File: src/rtl/mem_access_stage.sv
// Memory-access pipeline stage with a variable-latency req/ack RAM port.
// Handles lane placement, load extension, misalignment and wait timeout.
module mem_access_stage #(
  parameter int DATA_W  = 32,
  parameter int ADDR_W  = 32,
  parameter int REG_W   = 5,
  parameter int TIMEOUT = 255
) (
  input  logic                clk,
  input  logic                rst,
  input  logic                in_valid,
  output logic                in_ready,
  input  logic [ADDR_W-1:0]   addr,
  input  logic [DATA_W-1:0]   data_in,
  input  logic                MemRead,
  input  logic                MemWrite,
  input  logic [1:0]          size,
  input  logic                is_unsigned,
  input  logic                in_RegWrite,
  input  logic                in_MemToReg,
  input  logic                in_RegDataSrc,
  input  logic                in_PCSrc,
  input  logic [REG_W-1:0]    in_RegDest,
  output logic                mem_req,
  output logic                mem_we,
  output logic [ADDR_W-1:0]   mem_addr,
  output logic [DATA_W-1:0]   mem_wdata,
  output logic [DATA_W/8-1:0] mem_wstrb,
  input  logic                mem_ack,
  input  logic [DATA_W-1:0]   mem_rdata,
  output logic                out_valid,
  output logic [DATA_W-1:0]   data_out,
  output logic                out_RegWrite,
  output logic                out_MemToReg,
  output logic                out_RegDataSrc,
  output logic                out_PCSrc,
  output logic [REG_W-1:0]    out_RegDest,
  output logic                stall,
  output logic                err_misaligned,
  output logic                err_timeout,
  output logic                err_illegal
);

  localparam int STRB_W = DATA_W / 8;
  localparam int OFF_W  = $clog2(STRB_W);
  localparam int CNT_W  = $clog2(TIMEOUT + 1);

  typedef enum logic [1:0] {IDLE, WAIT, RESP} state_t;

  state_t r_state, w_state_nxt;

  logic [CNT_W-1:0]  r_cnt;
  logic              r_mem_req, r_mem_we;
  logic [ADDR_W-1:0] r_mem_addr;
  logic [DATA_W-1:0] r_mem_wdata;
  logic [STRB_W-1:0] r_mem_wstrb;
  logic [OFF_W-1:0]  r_off;
  logic [1:0]        r_size;
  logic              r_uns, r_load, r_tout;
  logic [DATA_W-1:0] r_result;
  logic              r_rw, r_m2r, r_rds, r_pcs;
  logic [REG_W-1:0]  r_rd;
  logic              r_out_valid;
  logic [DATA_W-1:0] r_data_out;
  logic              r_out_rw, r_out_m2r, r_out_rds, r_out_pcs;
  logic [REG_W-1:0]  r_out_rd;
  logic              r_err_mis, r_err_to, r_err_ill;

  logic              w_accept, w_is_mem, w_ill, w_mis, w_go, w_tout;
  logic [OFF_W-1:0]  w_off;
  logic [STRB_W-1:0] w_mask;
  logic [DATA_W-1:0] w_shr, w_lsh, w_ext;
  logic signed [DATA_W-1:0] w_sext;
  logic [6:0]        w_sh;

  assign w_off    = addr[OFF_W-1:0];
  assign w_accept = in_valid && (r_state == IDLE);
  assign w_is_mem = MemRead || MemWrite;
  assign w_ill    = (MemRead && MemWrite) ||
                    (w_is_mem && size == 2'b11 && DATA_W == 32);

  always_comb begin
    w_mis = 1'b0;
    case (size)
      2'b01:   w_mis = addr[0];
      2'b10:   w_mis = |addr[1:0];
      2'b11:   w_mis = |addr[2:0];
      default: w_mis = 1'b0;
    endcase
    w_mis = w_mis && w_is_mem && !w_ill;
  end

  assign w_go   = w_accept && w_is_mem && !w_ill && !w_mis;
  assign w_tout = (r_state == WAIT) && !mem_ack &&
                  (r_cnt == CNT_W'(TIMEOUT - 1));

  always_comb begin
    w_mask = '0;
    case (size)
      2'b00:   w_mask = STRB_W'(8'h01);
      2'b01:   w_mask = STRB_W'(8'h03);
      2'b10:   w_mask = STRB_W'(8'h0F);
      default: w_mask = STRB_W'(8'hFF);
    endcase
  end

  // Extension: push the field to the top, then shift back down.
  always_comb begin
    w_sh = 7'd0;
    case (r_size)
      2'b00:   w_sh = 7'(DATA_W - 8);
      2'b01:   w_sh = 7'(DATA_W - 16);
      2'b10:   w_sh = 7'(DATA_W - 32);
      default: w_sh = 7'd0;
    endcase
  end

  assign w_shr  = mem_rdata >> {r_off, 3'b000};
  assign w_lsh  = w_shr << w_sh;
  assign w_sext = $signed(w_lsh) >>> w_sh;
  assign w_ext  = r_uns ? (w_lsh >> w_sh) : w_sext;

  always_comb begin
    w_state_nxt = r_state;
    unique case (r_state)
      IDLE: if (w_go) w_state_nxt = WAIT;
      WAIT: if (mem_ack || w_tout) w_state_nxt = RESP;
      RESP: w_state_nxt = IDLE;
      default: w_state_nxt = IDLE;
    endcase
  end

  always_ff @(posedge clk or negedge rst) begin
    if (!rst) r_state <= IDLE;
    else      r_state <= w_state_nxt;
  end

  always_ff @(posedge clk or negedge rst) begin
    if (!rst) begin
      r_cnt       <= '0;
      r_mem_req   <= 1'b0;
      r_mem_we    <= 1'b0;
      r_mem_addr  <= '0;
      r_mem_wdata <= '0;
      r_mem_wstrb <= '0;
      r_off       <= '0;
      r_size      <= '0;
      r_uns       <= 1'b0;
      r_load      <= 1'b0;
      r_tout      <= 1'b0;
      r_result    <= '0;
      r_rw        <= 1'b0;
      r_m2r       <= 1'b0;
      r_rds       <= 1'b0;
      r_pcs       <= 1'b0;
      r_rd        <= '0;
      r_out_valid <= 1'b0;
      r_data_out  <= '0;
      r_out_rw    <= 1'b0;
      r_out_m2r   <= 1'b0;
      r_out_rds   <= 1'b0;
      r_out_pcs   <= 1'b0;
      r_out_rd    <= '0;
      r_err_mis   <= 1'b0;
      r_err_to    <= 1'b0;
      r_err_ill   <= 1'b0;
    end else begin
      r_out_valid <= 1'b0;
      r_err_mis   <= 1'b0;
      r_err_to    <= 1'b0;
      r_err_ill   <= 1'b0;
      unique case (r_state)
        IDLE: begin
          if (w_go) begin
            r_mem_req   <= 1'b1;
            r_mem_we    <= MemWrite;
            r_mem_addr  <= {addr[ADDR_W-1:OFF_W], OFF_W'(0)};
            r_mem_wdata <= data_in << {w_off, 3'b000};
            r_mem_wstrb <= MemWrite ? (w_mask << w_off) : '0;
            r_off       <= w_off;
            r_size      <= size;
            r_uns       <= is_unsigned;
            r_load      <= MemRead;
            r_tout      <= 1'b0;
            r_cnt       <= '0;
            r_rw        <= in_RegWrite;
            r_m2r       <= in_MemToReg;
            r_rds       <= in_RegDataSrc;
            r_pcs       <= in_PCSrc;
            r_rd        <= in_RegDest;
          end else if (w_accept) begin
            r_out_valid <= 1'b1;
            r_data_out  <= w_is_mem ? '0 : DATA_W'(addr);
            r_out_rw    <= in_RegWrite && !w_ill && !w_mis;
            r_out_m2r   <= in_MemToReg;
            r_out_rds   <= in_RegDataSrc;
            r_out_pcs   <= in_PCSrc;
            r_out_rd    <= in_RegDest;
            r_err_ill   <= w_ill;
            r_err_mis   <= w_mis;
          end
        end
        WAIT: begin
          if (mem_ack || w_tout) begin
            r_mem_req   <= 1'b0;
            r_mem_we    <= 1'b0;
            r_mem_wstrb <= '0;
            r_tout      <= !mem_ack;
            r_result    <= (mem_ack && r_load) ? w_ext : '0;
          end else begin
            r_cnt <= r_cnt + CNT_W'(1);
          end
        end
        RESP: begin
          r_out_valid <= 1'b1;
          r_data_out  <= r_result;
          r_out_rw    <= r_rw && !r_tout;
          r_out_m2r   <= r_m2r;
          r_out_rds   <= r_rds;
          r_out_pcs   <= r_pcs;
          r_out_rd    <= r_rd;
          r_err_to    <= r_tout;
        end
        default: ;
      endcase
    end
  end

  assign in_ready       = (r_state == IDLE);
  assign stall          = !in_ready;
  assign mem_req        = r_mem_req;
  assign mem_we         = r_mem_we;
  assign mem_addr       = r_mem_addr;
  assign mem_wdata      = r_mem_wdata;
  assign mem_wstrb      = r_mem_wstrb;
  assign out_valid      = r_out_valid;
  assign data_out       = r_data_out;
  assign out_RegWrite   = r_out_rw;
  assign out_MemToReg   = r_out_m2r;
  assign out_RegDataSrc = r_out_rds;
  assign out_PCSrc      = r_out_pcs;
  assign out_RegDest    = r_out_rd;
  assign err_misaligned = r_err_mis;
  assign err_timeout    = r_err_to;
  assign err_illegal    = r_err_ill;

endmodule

File: config.mk
export PLATFORM = ihp-sg13g2
export DESIGN_NAME = mem_access_stage
export DESIGN_NICKNAME = d
export VERILOG_FILES = /design/src/rtl/mem_access_stage.sv
export SDC_FILE = /design/constraint.sdc
export NUM_CORES = 1
export LEC_CHECK = 0
export BUFFER_PORTS_ARGS = -buffer_cell sg13g2_buf_2
export CAP_MARGIN = 20
export CORE_UTILIZATION = 55
export CTS_CLUSTER_SIZE = 7
export DETAILED_ROUTE_END_ITERATION = 12
export HOLD_SLACK_MARGIN = 0.06
export PLACE_DENSITY = 0.91
export SKIP_CTS_REPAIR_TIMING = 1
export SLEW_MARGIN = 20
export SYNTH_ARGS = -nofsm -noshare
export SYNTH_HDL_FRONTEND = slang
export SYNTH_SLANG_ARGS = --single-unit
File: constraint.sdc
create_clock -name clk -period 2.5 [get_ports clk]
set_clock_uncertainty 0.05 [all_clocks]
set_input_delay 0.125 -clock clk [delete_from_list [all_inputs] [get_ports clk]]
set_output_delay 0.125 -clock clk [all_outputs]
set_load 0.01 [all_outputs]
==> impl_metrics.py, run 1 <==
metrics = {
    "grt": {
        "grt_pass1_wl_mm": 51.0,
        "grt_max_degree": 17,
        "antenna_found_initial": 0,
        "grt_util_all_layers_pct": 11.3,
        "grt_overflow": 0,
        "grt_pass1_vias": 6936,
    },
    "sta": {
        "fmaxAchievable_mhz": 561,
        "period_needed_ps": 1780,
        "holdWs_ps": 52.6,
        "final-hold-violation-count": 0,
        "report.final.slew_viol_count": 0,
        "worstMarginPinSlew_ps": 380,
        "slew_headroom_pct": 84.9,
        "drv_fanout": 1,
        "setup_tns_ps": 0,
        "worst_slack_ps": 718,
        "grt_setup_unrepaired": "no",
        "setup_viol": 0,
        "finalCritPeriodShare_pct": 71.3,
    },
    "routing": {
        "drt_wl_total_mm": 39.6,
        "ant_nets": 0,
        "vias": 7745,
        "wire_per_inst_um": 34.2,
        "firstDrtPassIters": 5,
        "drc_errors": 0,
        "via_per_inst": 6.69,
        "initialDrtViolationCount": 840,
    },
    "pwr": {
        "powerDensity_nw_per_um2": 494,
        "p_total_w": 0.00969,
        "leakagePower_nw": 583,
        "ir_worst_vdd_v": 0.00475,
    },
    "synthesis": {
        "synth_seq_area_share_pct": 57.0,
        "synth-seq-cells": 171,
        "synthTopCellsByCount": "171 x dfrbpq_1, 98 x mux2_1, 80 x o21ai_1",
        "synth_area_um2": 14700,
        "synth_area_leaders": "dfrbpq_1 57%, mux2_1 12%, a22oi_1 5.8%",
        "ys_types": 33,
        "synth_ff_type": "dfrbpq_1",
        "avgSynthCellArea_um2": 19.7,
        "synth.most_common_cell": "dfrbpq_1",
        "synth_top_cell_area_share_pct": 57.0,
        "synth_top_cell_by_area": "dfrbpq_1",
        "postSynthCellCount": 748,
        "yosys_warnings": 1,
    },
    "clocking": {
        "cts_made_buffers": 49,
        "cts_max_path_buffers": 3,
        "cts_tree": "done",
        "path_clk_slew_ps": 30,
        "h-tree-depth": 5,
        "cts_root_buffer": "buf_8",
        "clock_sinks": 171,
        "clkLatencyLatePin_ps": 370,
    },
    "job": {
        "max_cap_viol_count": 0,
    },
    "setup_path": {
        "endpoint_kind": "flop",
        "path_cells": "dlygate4sd3_1, buf_2, a21oi_1, o21ai_1, or2_1, buf_1, buf_1, buf_1, a21o_1",
        "required_ps": 2700,
        "cp_common_cell": "buf_1",
        "crit_fanout": 8,
        "critPathBufInv": 5,
        "crit_family": "buffers and inverters",
        "max_stage_delay_ps": 340,
        "setup.worst_path.start_class": "primary input",
        "timing.setup.critical_path_class": "in2reg",
        "arrival_ps": 1980,
        "cp_slowest_cell": "dlygate4sd3_1",
    },
    "placement": {
        "port-buffer-count": 228,
        "dp_hpwl_mm": 26.6,
        "place_ws_ps": 765,
        "place.gp.congestion": 0.528,
    },
    "floorplan": {
        "die_h_um": 198,
        "floorplan.rows": 42,
        "start_util_pct": 56.7,
        "fp.dieArea_um2": 39400,
        "ioPinCount": 231,
        "taps": 0,
        "die_width_um": 198,
        "core_area_um2": 25900,
    },
    "run_status": {
        "status": "finished with violations",
        "violations": "max-fanout violations",
    },
    "hold_path": {
        "hp-class": "in2reg",
    },
    "cells_and_area": {
        "num-nets-final": 1263,
        "antenna_cells": 0,
        "area_growth_pct": 33.6,
        "drive_gt1_share_pct": 24.4,
    },
}
## report_power, final
| part | total, W | switching [W] | internal [W] |
|---|---|---|---|
| clock network | 0.00285 | 0.000941 | 0.00191 |
| registers | 0.00509 | 0.000330 | 0.00476 |
| logic | 0.00175 | 0.000874 | 0.000874 |
| total | 0.00969 | 0.00215 | 0.00755 |
## state kept, by name (all words and copies together), names as in the netlist, 2 cells and up
signal,cells
data_out,32
mem_addr,30
mem_wdata,32
mem_wstrb,4
out_RegDest,5
r_cnt,8
r_off,2
r_rd,5
r_result,32
r_size,2
r_state,2
## cells in the final DEF (no fill, tap or decap), drive strengths merged
cell type,synthesis,routed
buf,59,373
dfrbpq,171,171
mux2,98,98
dlygate4sd3,0,84
o21ai,80,80
a22oi,78,78
inv,66,77
nand2,52,52
a21oi,26,26
and2,19,19
nor2,17,17
nor3,14,14
nor2b,13,13
nand3,13,13
a21o,13,13
xor2,6,6
nand3b,4,4
nand4,4,4
nand2b,4,4
or2,3,3
xnor2,3,3
tielo,1,2
nor4,2,2
or4,1,1
mux4,1,1
## cell families after synthesis
logic type | after synthesis | synth area share, %
AOI/OAI and AO/OA | 197 | 13.4
DFF | 171 | 57.0
buffers and inverters | 125 | 7.72
other | 1 | 0.0494
muxes | 99 | 12.4
and+or+nand+nor | 146 | 8.56
xor gates and xnor gates | 9 | 0.889
## metal layers
layer / GRT usage (%) / up-vias / wire (µm)
Metal1: - / 3557 / -
Metal2: 29.6 / 3675 / 20700
Metal3: 16.8 / 500 / 15100
Metal4: 0.325 / 13 / 3830
Metal5: 0 / - / 37
## worst reg2reg max path, delay by kind of cell (launching register included)
| kind | cells | stage delay [ps] |
|---|---|---|
| AOI/OAI and AO/OA | 2 | 340 |
| DFF | 1 | 210 |
| and+or+nand+nor | 3 | 510 |
| buffers and inverters | 3 | 510 |
## cell type report
cell class              instances  area [µm²]
clock buffers                  49        1500
repair buffers                408        4140
multi-input cells             451        5180
flip-flops and latches        171        8380
inverters                      66         361
fillers                       965        6280
tie cells                       2        14.5
clock inverters                11        59.9
## per-stage QoR
stage	util, %	instances	area (µm²)
after global placement	64.4	1014	16700
after global routing	75.8	1158	19600
after CTS	70.5	1074	18300
after detailed placement	64.4	1014	16700
final	75.8	1158	19600
after floorplan	-	749	14700
## final timing paths
check / from / slack (ps) / end / depth (start not counted)
max in group asynchronous: rst / 1220 / r_result[19]$_DFFE_PN0P_ / 5
hold reg to reg: mem_wdata[19]$_DFFE_PN0P_ / 230 / mem_wdata[19]$_DFFE_PN0P_ / 2
setup / recovery: size[0] / 720 / mem_wdata[13]$_DFFE_PN0P_ / 9
setup reg to reg: r_cnt[2]$_DFFE_PN0P_ / 730 / r_result[17]$_DFFE_PN0P_ / 8
min in group asynchronous: rst / 310 / data_out[28]$_DFFE_PN0P_ / 2
hold / removal: mem_rdata[21] / 50 / r_result[21]$_DFFE_PN0P_ / 4
No activity file was read; power rests on OpenSTA's default activity.
==> inputs of run 2 (changes only) <==
- CORE_UTILIZATION: 55 -> 48
- PLACE_DENSITY: 0.91 -> 0.85
- clock period: 2.5 -> 1.55 ns (I/O delays scaled with it)
==> run 2 against run 1 <==
Compared with the run above:
- the run still ends with max-fanout violations unresolved
- non-clock buffer count up 31
- final area up 2.6%
- sequential cell count unchanged
- worst hold slack better by 9.7 ps
- largest cell class unchanged
==> impl_metrics.py, run 2 (synthesis gave the netlist of run 1 again) <==
metrics = {
    "clocking": {
        "cts_root_buffer": "buf_8",
        "cts_max_path_buffers": 3,
        "clkLatencyLatePin_ps": 370,
        "clock_sinks": 171,
        "h-tree-depth": 5,
        "cts_tree": "done",
        "cts_made_buffers": 49,
        "path_clk_slew_ps": 30,
    },
    "setup_path": {
        "r2r-end": "r_result[28]$_DFFE_PN0P_",
        "rr_worst_depth": 6,
        "timing.setup.critical_path_class": "reg2reg",
        "endpoint": "r_result[28]$_DFFE_PN0P_",
        "required_ps": 1730,
        "r2r-start": "r_cnt[1]$_DFFE_PN0P_",
        "arrival_ps": 1710,
        "critPathLaunch": "r_cnt[1]$_DFFE_PN0P_",
        "endpoint_kind": "flop",
        "crit_fanout": 8,
        "setup.worst_path.start_class": "flop",
        "r2r_slack_ps": 20,
    },
    "cells_and_area": {
        "regArea_um2": 8380,
        "nFillCells": 1263,
        "final_common_cell": "buf_2",
        "num-nets-final": 1294,
        "drive_gt1_share_pct": 25.6,
        "antenna_cells": 0,
        "instances_no_fill": 1189,
        "multi_input_area_um2": 5180,
        "area_growth_pct": 37.1,
        "mostFrequentLayoutCells": "243 x buf_2, 171 x dfrbpq_1, 103 x dlygate4sd3_1",
    },
    "routing": {
        "ant_nets": 0,
        "initialDrtViolationCount": 589,
        "vias": 7722,
        "drt_wl_total_mm": 39.8,
        "firstDrtPassIters": 5,
        "wire_per_inst_um": 33.5,
        "via_per_inst": 6.49,
        "drc_errors": 0,
    },
    "sta": {
        "report.final.slew_viol_count": 0,
        "finalCritPeriodShare_pct": 98.7,
        "worst_slack_ps": 20.7,
        "fmaxAchievable_mhz": 654,
        "period_needed_ps": 1530,
        "setup_viol": 0,
        "final-hold-violation-count": 0,
        "slew_headroom_pct": 86.1,
        "drv_fanout": 1,
        "worstMarginPinSlew_ps": 348,
    },
    "job": {
        "max_cap_viol_count": 0,
    },
    "hold_path": {
        "hp-class": "in2reg",
    },
    "pwr": {
        "leakagePower_nw": 796,
        "powerDensity_nw_per_um2": 779,
        "seqPwrFrac_pct": 52.4,
        "p_switching_w": 0.00345,
        "clkPwrFrac_pct": 29.4,
        "ir_worst_vdd_v": 0.0146,
        "swShare_pct": 22.0,
        "p_int_w": 0.0122,
        "combPwrFrac_pct": 18.2,
    },
    "floorplan": {
        "die_width_um": 210,
        "ioPinCount": 231,
        "fp.dieArea_um2": 44100,
        "taps": 0,
        "start_util_pct": 49.5,
        "floorplan.rows": 45,
        "die_h_um": 210,
        "core_area_um2": 29700,
    },
    "grt": {
        "grt_util_all_layers_pct": 10.2,
        "grt_max_degree": 17,
        "grt_pass1_vias": 6942,
        "grt_overflow": 0,
        "grt_pass1_wl_mm": 51.1,
        "antenna_found_initial": 0,
    },
    "run_status": {
        "violations": "max-fanout violations",
        "status": "finished with violations",
    },
    "placement": {
        "port-buffer-count": 228,
        "place_ws_ps": 130,
        "dp_hpwl_mm": 27.1,
        "dp.cells": 1026,
        "place.gp.congestion": 0.531,
    },
}
## run 2: critical path: stages, from the launching register on
cell and delay, ps:
dfrbpq_1 230, nand4_1 150, or4_1 270, a21o_1 230, buf_1 200, a22oi_1 150
nand2_1 120
## run 2: through the flow
step	cell area, µm²	power [W]	hold WS [ps]	TNS (ps)	util (%)
after CTS	18500	0.0154	-165	0	62.1
after floorplan	14700	0.00958	113	0	-
after global placement	16900	0.0107	209	0	56.9
final	20100	0.0157	62.3	0	67.8
after global routing	20100	0.0162	58.0	-80.2	67.8
after detailed placement	16900	0.0108	215	0	56.9
## run 2: final cells by class
type,instances,area share (%)
multi-input cells,451,25.7
repair buffers,439,23.1
flip-flops and latches,171,41.6
clock inverters,11,0.297
inverters,66,1.79
tie cells,2,0.0720
clock buffers,49,7.47
## run 2: how the worst min path moves through the flow
| stage | from | to | depth (start not counted) |
|---|---|---|---|
| after global placement | in_valid | err_misaligned$_DFF_PN0_ | 3 |
| after CTS | addr[16] | mem_addr[16]$_DFFE_PN0P_ | 2 |
| after floorplan | in_valid | err_misaligned$_DFF_PN0_ | 2 |
| after global routing | data_in[28] | mem_wdata[28]$_DFFE_PN0P_ | 5 |
| final | data_in[28] | mem_wdata[28]$_DFFE_PN0P_ | 5 |
| after detailed placement | in_valid | err_misaligned$_DFF_PN0_ | 3 |
## run 2: power by group through the flow
stage	Sequential [W]	Clock (W)	Combinational, W
after floorplan	0.00821	0	0.00137
after global placement	0.00820	0	0.00252
after detailed placement	0.00823	0	0.00257
after CTS	0.00819	0.00457	0.00260
after global routing	0.00831	0.00482	0.00308
final	0.00822	0.00461	0.00285
## run 2: per-layer routing
metal / up-vias / GRT usage, % / wire length, µm
Metal5: - / 0 / 1
Metal4: 2 / 0 / 2970
Metal3: 391 / 15.4 / 15600
Metal1: 3622 / - / -
Metal2: 3707 / 26.6 / 21200
==> inputs of run 3 (changes only) <==
- HOLD_SLACK_MARGIN: 0.06 -> default
- RECOVER_POWER: default -> 50
==> run 3 against run 2 <==
Compared with the run above:
- global-route usage is the same
- sequential share of layout area increased by 1.3 points
- final area down 3.0%
- sequential power is essentially flat
- the flow still finishes with violations (max-fanout violations)
- critical endpoint unchanged
- maximum frequency is 3.2% higher
- critical path depth unchanged
- first-iteration DRC count shrank 13%
- wire length down 4.1%
- die area unchanged
==> impl_metrics.py, run 3 (synthesis gave the netlist of run 1 again) <==
metrics = {
    "run_status": {
        "violations": "max-fanout violations",
        "status": "finished with violations",
    },
    "routing": {
        "top_layer": "Metal5",
        "via_per_inst": 6.40,
        "drt_wl_total_mm": 38.2,
        "drc_errors": 0,
        "wl_metal4_mm": 2.44,
        "ant_nets": 0,
        "vias": 7460,
        "wl_metal3_mm": 15.3,
        "wire_per_inst_um": 32.7,
        "wirelength_metal2_mm": 20.5,
        "initialDrtViolationCount": 510,
        "firstDrtPassIters": 4,
    },
    "setup_path": {
        "endpoint_kind": "flop",
        "required_ps": 1740,
        "timing.setup.critical_path_class": "reg2reg",
        "r2r_slack_ps": 70,
        "rr_worst_depth": 6,
        "setup.worst_path.start_class": "flop",
        "crit_fanout": 8,
        "arrival_ps": 1670,
    },
    "sta": {
        "worst_slack_ps": 68.4,
        "final-hold-violation-count": 0,
        "holdWs_ps": 15.8,
        "report.final.slew_viol_count": 0,
        "setup_viol": 0,
        "finalCritPeriodShare_pct": 95.6,
        "fmaxAchievable_mhz": 675,
        "drv_fanout": 1,
        "worstMarginPinSlew_ps": 317,
        "period_needed_ps": 1480,
        "slew_headroom_pct": 87.4,
    },
    "cells_and_area": {
        "mostFrequentLayoutCells": "206 x buf_1, 171 x dfrbpq_1, 125 x buf_2",
        "area_growth_pct": 32.9,
        "final_util_pct": 65.8,
        "nFillCells": 1381,
        "instances_no_fill": 1166,
        "antenna_cells": 0,
        "final_common_cell": "buf_1",
        "regArea_um2": 8380,
        "multi_input_area_um2": 5180,
        "num-nets-final": 1271,
        "drive_gt1_share_pct": 15.9,
    },
    "clocking": {
        "cts_max_path_buffers": 3,
        "path_clk_slew_ps": 30,
        "cts_root_buffer": "buf_8",
        "clock_sinks": 171,
        "h-tree-depth": 5,
        "clkLatencyLatePin_ps": 370,
        "cts_made_buffers": 49,
        "cts_tree": "done",
    },
    "grt": {
        "grt_util_all_layers_pct": 10.2,
        "grt_pass1_vias": 6942,
        "grt_max_degree": 17,
        "grt_pass1_wl_mm": 51.1,
        "antenna_found_initial": 0,
        "grt_overflow": 0,
    },
    "pwr": {
        "swShare_pct": 21.9,
        "ir_worst_vdd_v": 0.00683,
        "p_switching_w": 0.00338,
        "leakagePower_nw": 802,
        "seqPwrFrac_pct": 53.2,
        "p_int_w": 0.0120,
        "clkPwrFrac_pct": 29.7,
        "powerDensity_nw_per_um2": 789,
        "combPwrFrac_pct": 17.1,
        "p_total_w": 0.0154,
    },
    "floorplan": {
        "die_h_um": 210,
        "taps": 0,
        "fp.dieArea_um2": 44100,
        "core_area_um2": 29700,
        "ioPinCount": 231,
        "start_util_pct": 49.5,
        "die_width_um": 210,
        "floorplan.rows": 45,
    },
    "placement": {
        "dp.cells": 1026,
        "place.gp.congestion": 0.531,
        "place_ws_ps": 130,
        "dp_hpwl_mm": 27.1,
        "port-buffer-count": 228,
    },
    "hold_path": {
        "hp-class": "in2reg",
        "hold-path-cell-count": 5,
    },
    "job": {
        "max_cap_viol_count": 0,
    },
}
-- run 3: changes by cell type in the layout (fill, tap and decap cells not counted), sizes merged --
cell,previous run,this run
dlygate4sd3,103,80
-- run 3: path summary, 6_finish.rpt --
path | start | end
setup reg to reg | r_cnt[1]$_DFFE_PN0P_ | r_result[28]$_DFFE_PN0P_
setup / recovery | r_cnt[1]$_DFFE_PN0P_ | r_result[28]$_DFFE_PN0P_
hold reg to reg | mem_wdata[18]$_DFFE_PN0P_ | mem_wdata[18]$_DFFE_PN0P_
hold / removal | mem_rdata[20] | r_result[12]$_DFFE_PN0P_
max in group asynchronous | rst | data_out[15]$_DFFE_PN0P_
min in group asynchronous | rst | mem_req$_DFFE_PN0P_
-- run 3: layout make-up --
type,instances,share of cell area (%)
clock buffers,49,7.70
clock inverters,11,0.306
inverters,66,1.85
multi-input cells,451,26.5
flip-flops and latches,171,42.9
tie cells,2,0.0743
repair buffers,416,20.7
-- run 3: power groups by stage --
stage	clock (W)	combinational (W)	sequential, W
floorplan	0	0.00137	0.00821
global placement	0	0.00252	0.00820
detailed placement	0	0.00257	0.00823
CTS	0.00457	0.00260	0.00819
global route	0.00481	0.00286	0.00830
finish	0.00458	0.00263	0.00821
-- run 3: metrics by stage --
step                area [µm²]  setup TNS, ps
floorplan                14700              0
global placement         16900              0
detailed placement       16900              0
CTS                      18500              0
global route             19500          -36.6
finish                   19500              0
-- run 3: layer usage --
layer	GRT usage [%]	up-vias
Metal5	0	-
Metal2	26.6	3563
Metal4	0	2
Metal1	-	3572
Metal3	15.4	323
-- run 3: critical path: stages, from the launching register on --
cell and delay (ps):
dfrbpq_1 230, nand4_1 160, or4_1 250, a21o_1 220
buf_1 190, a22oi_1 150, nand2_1 100
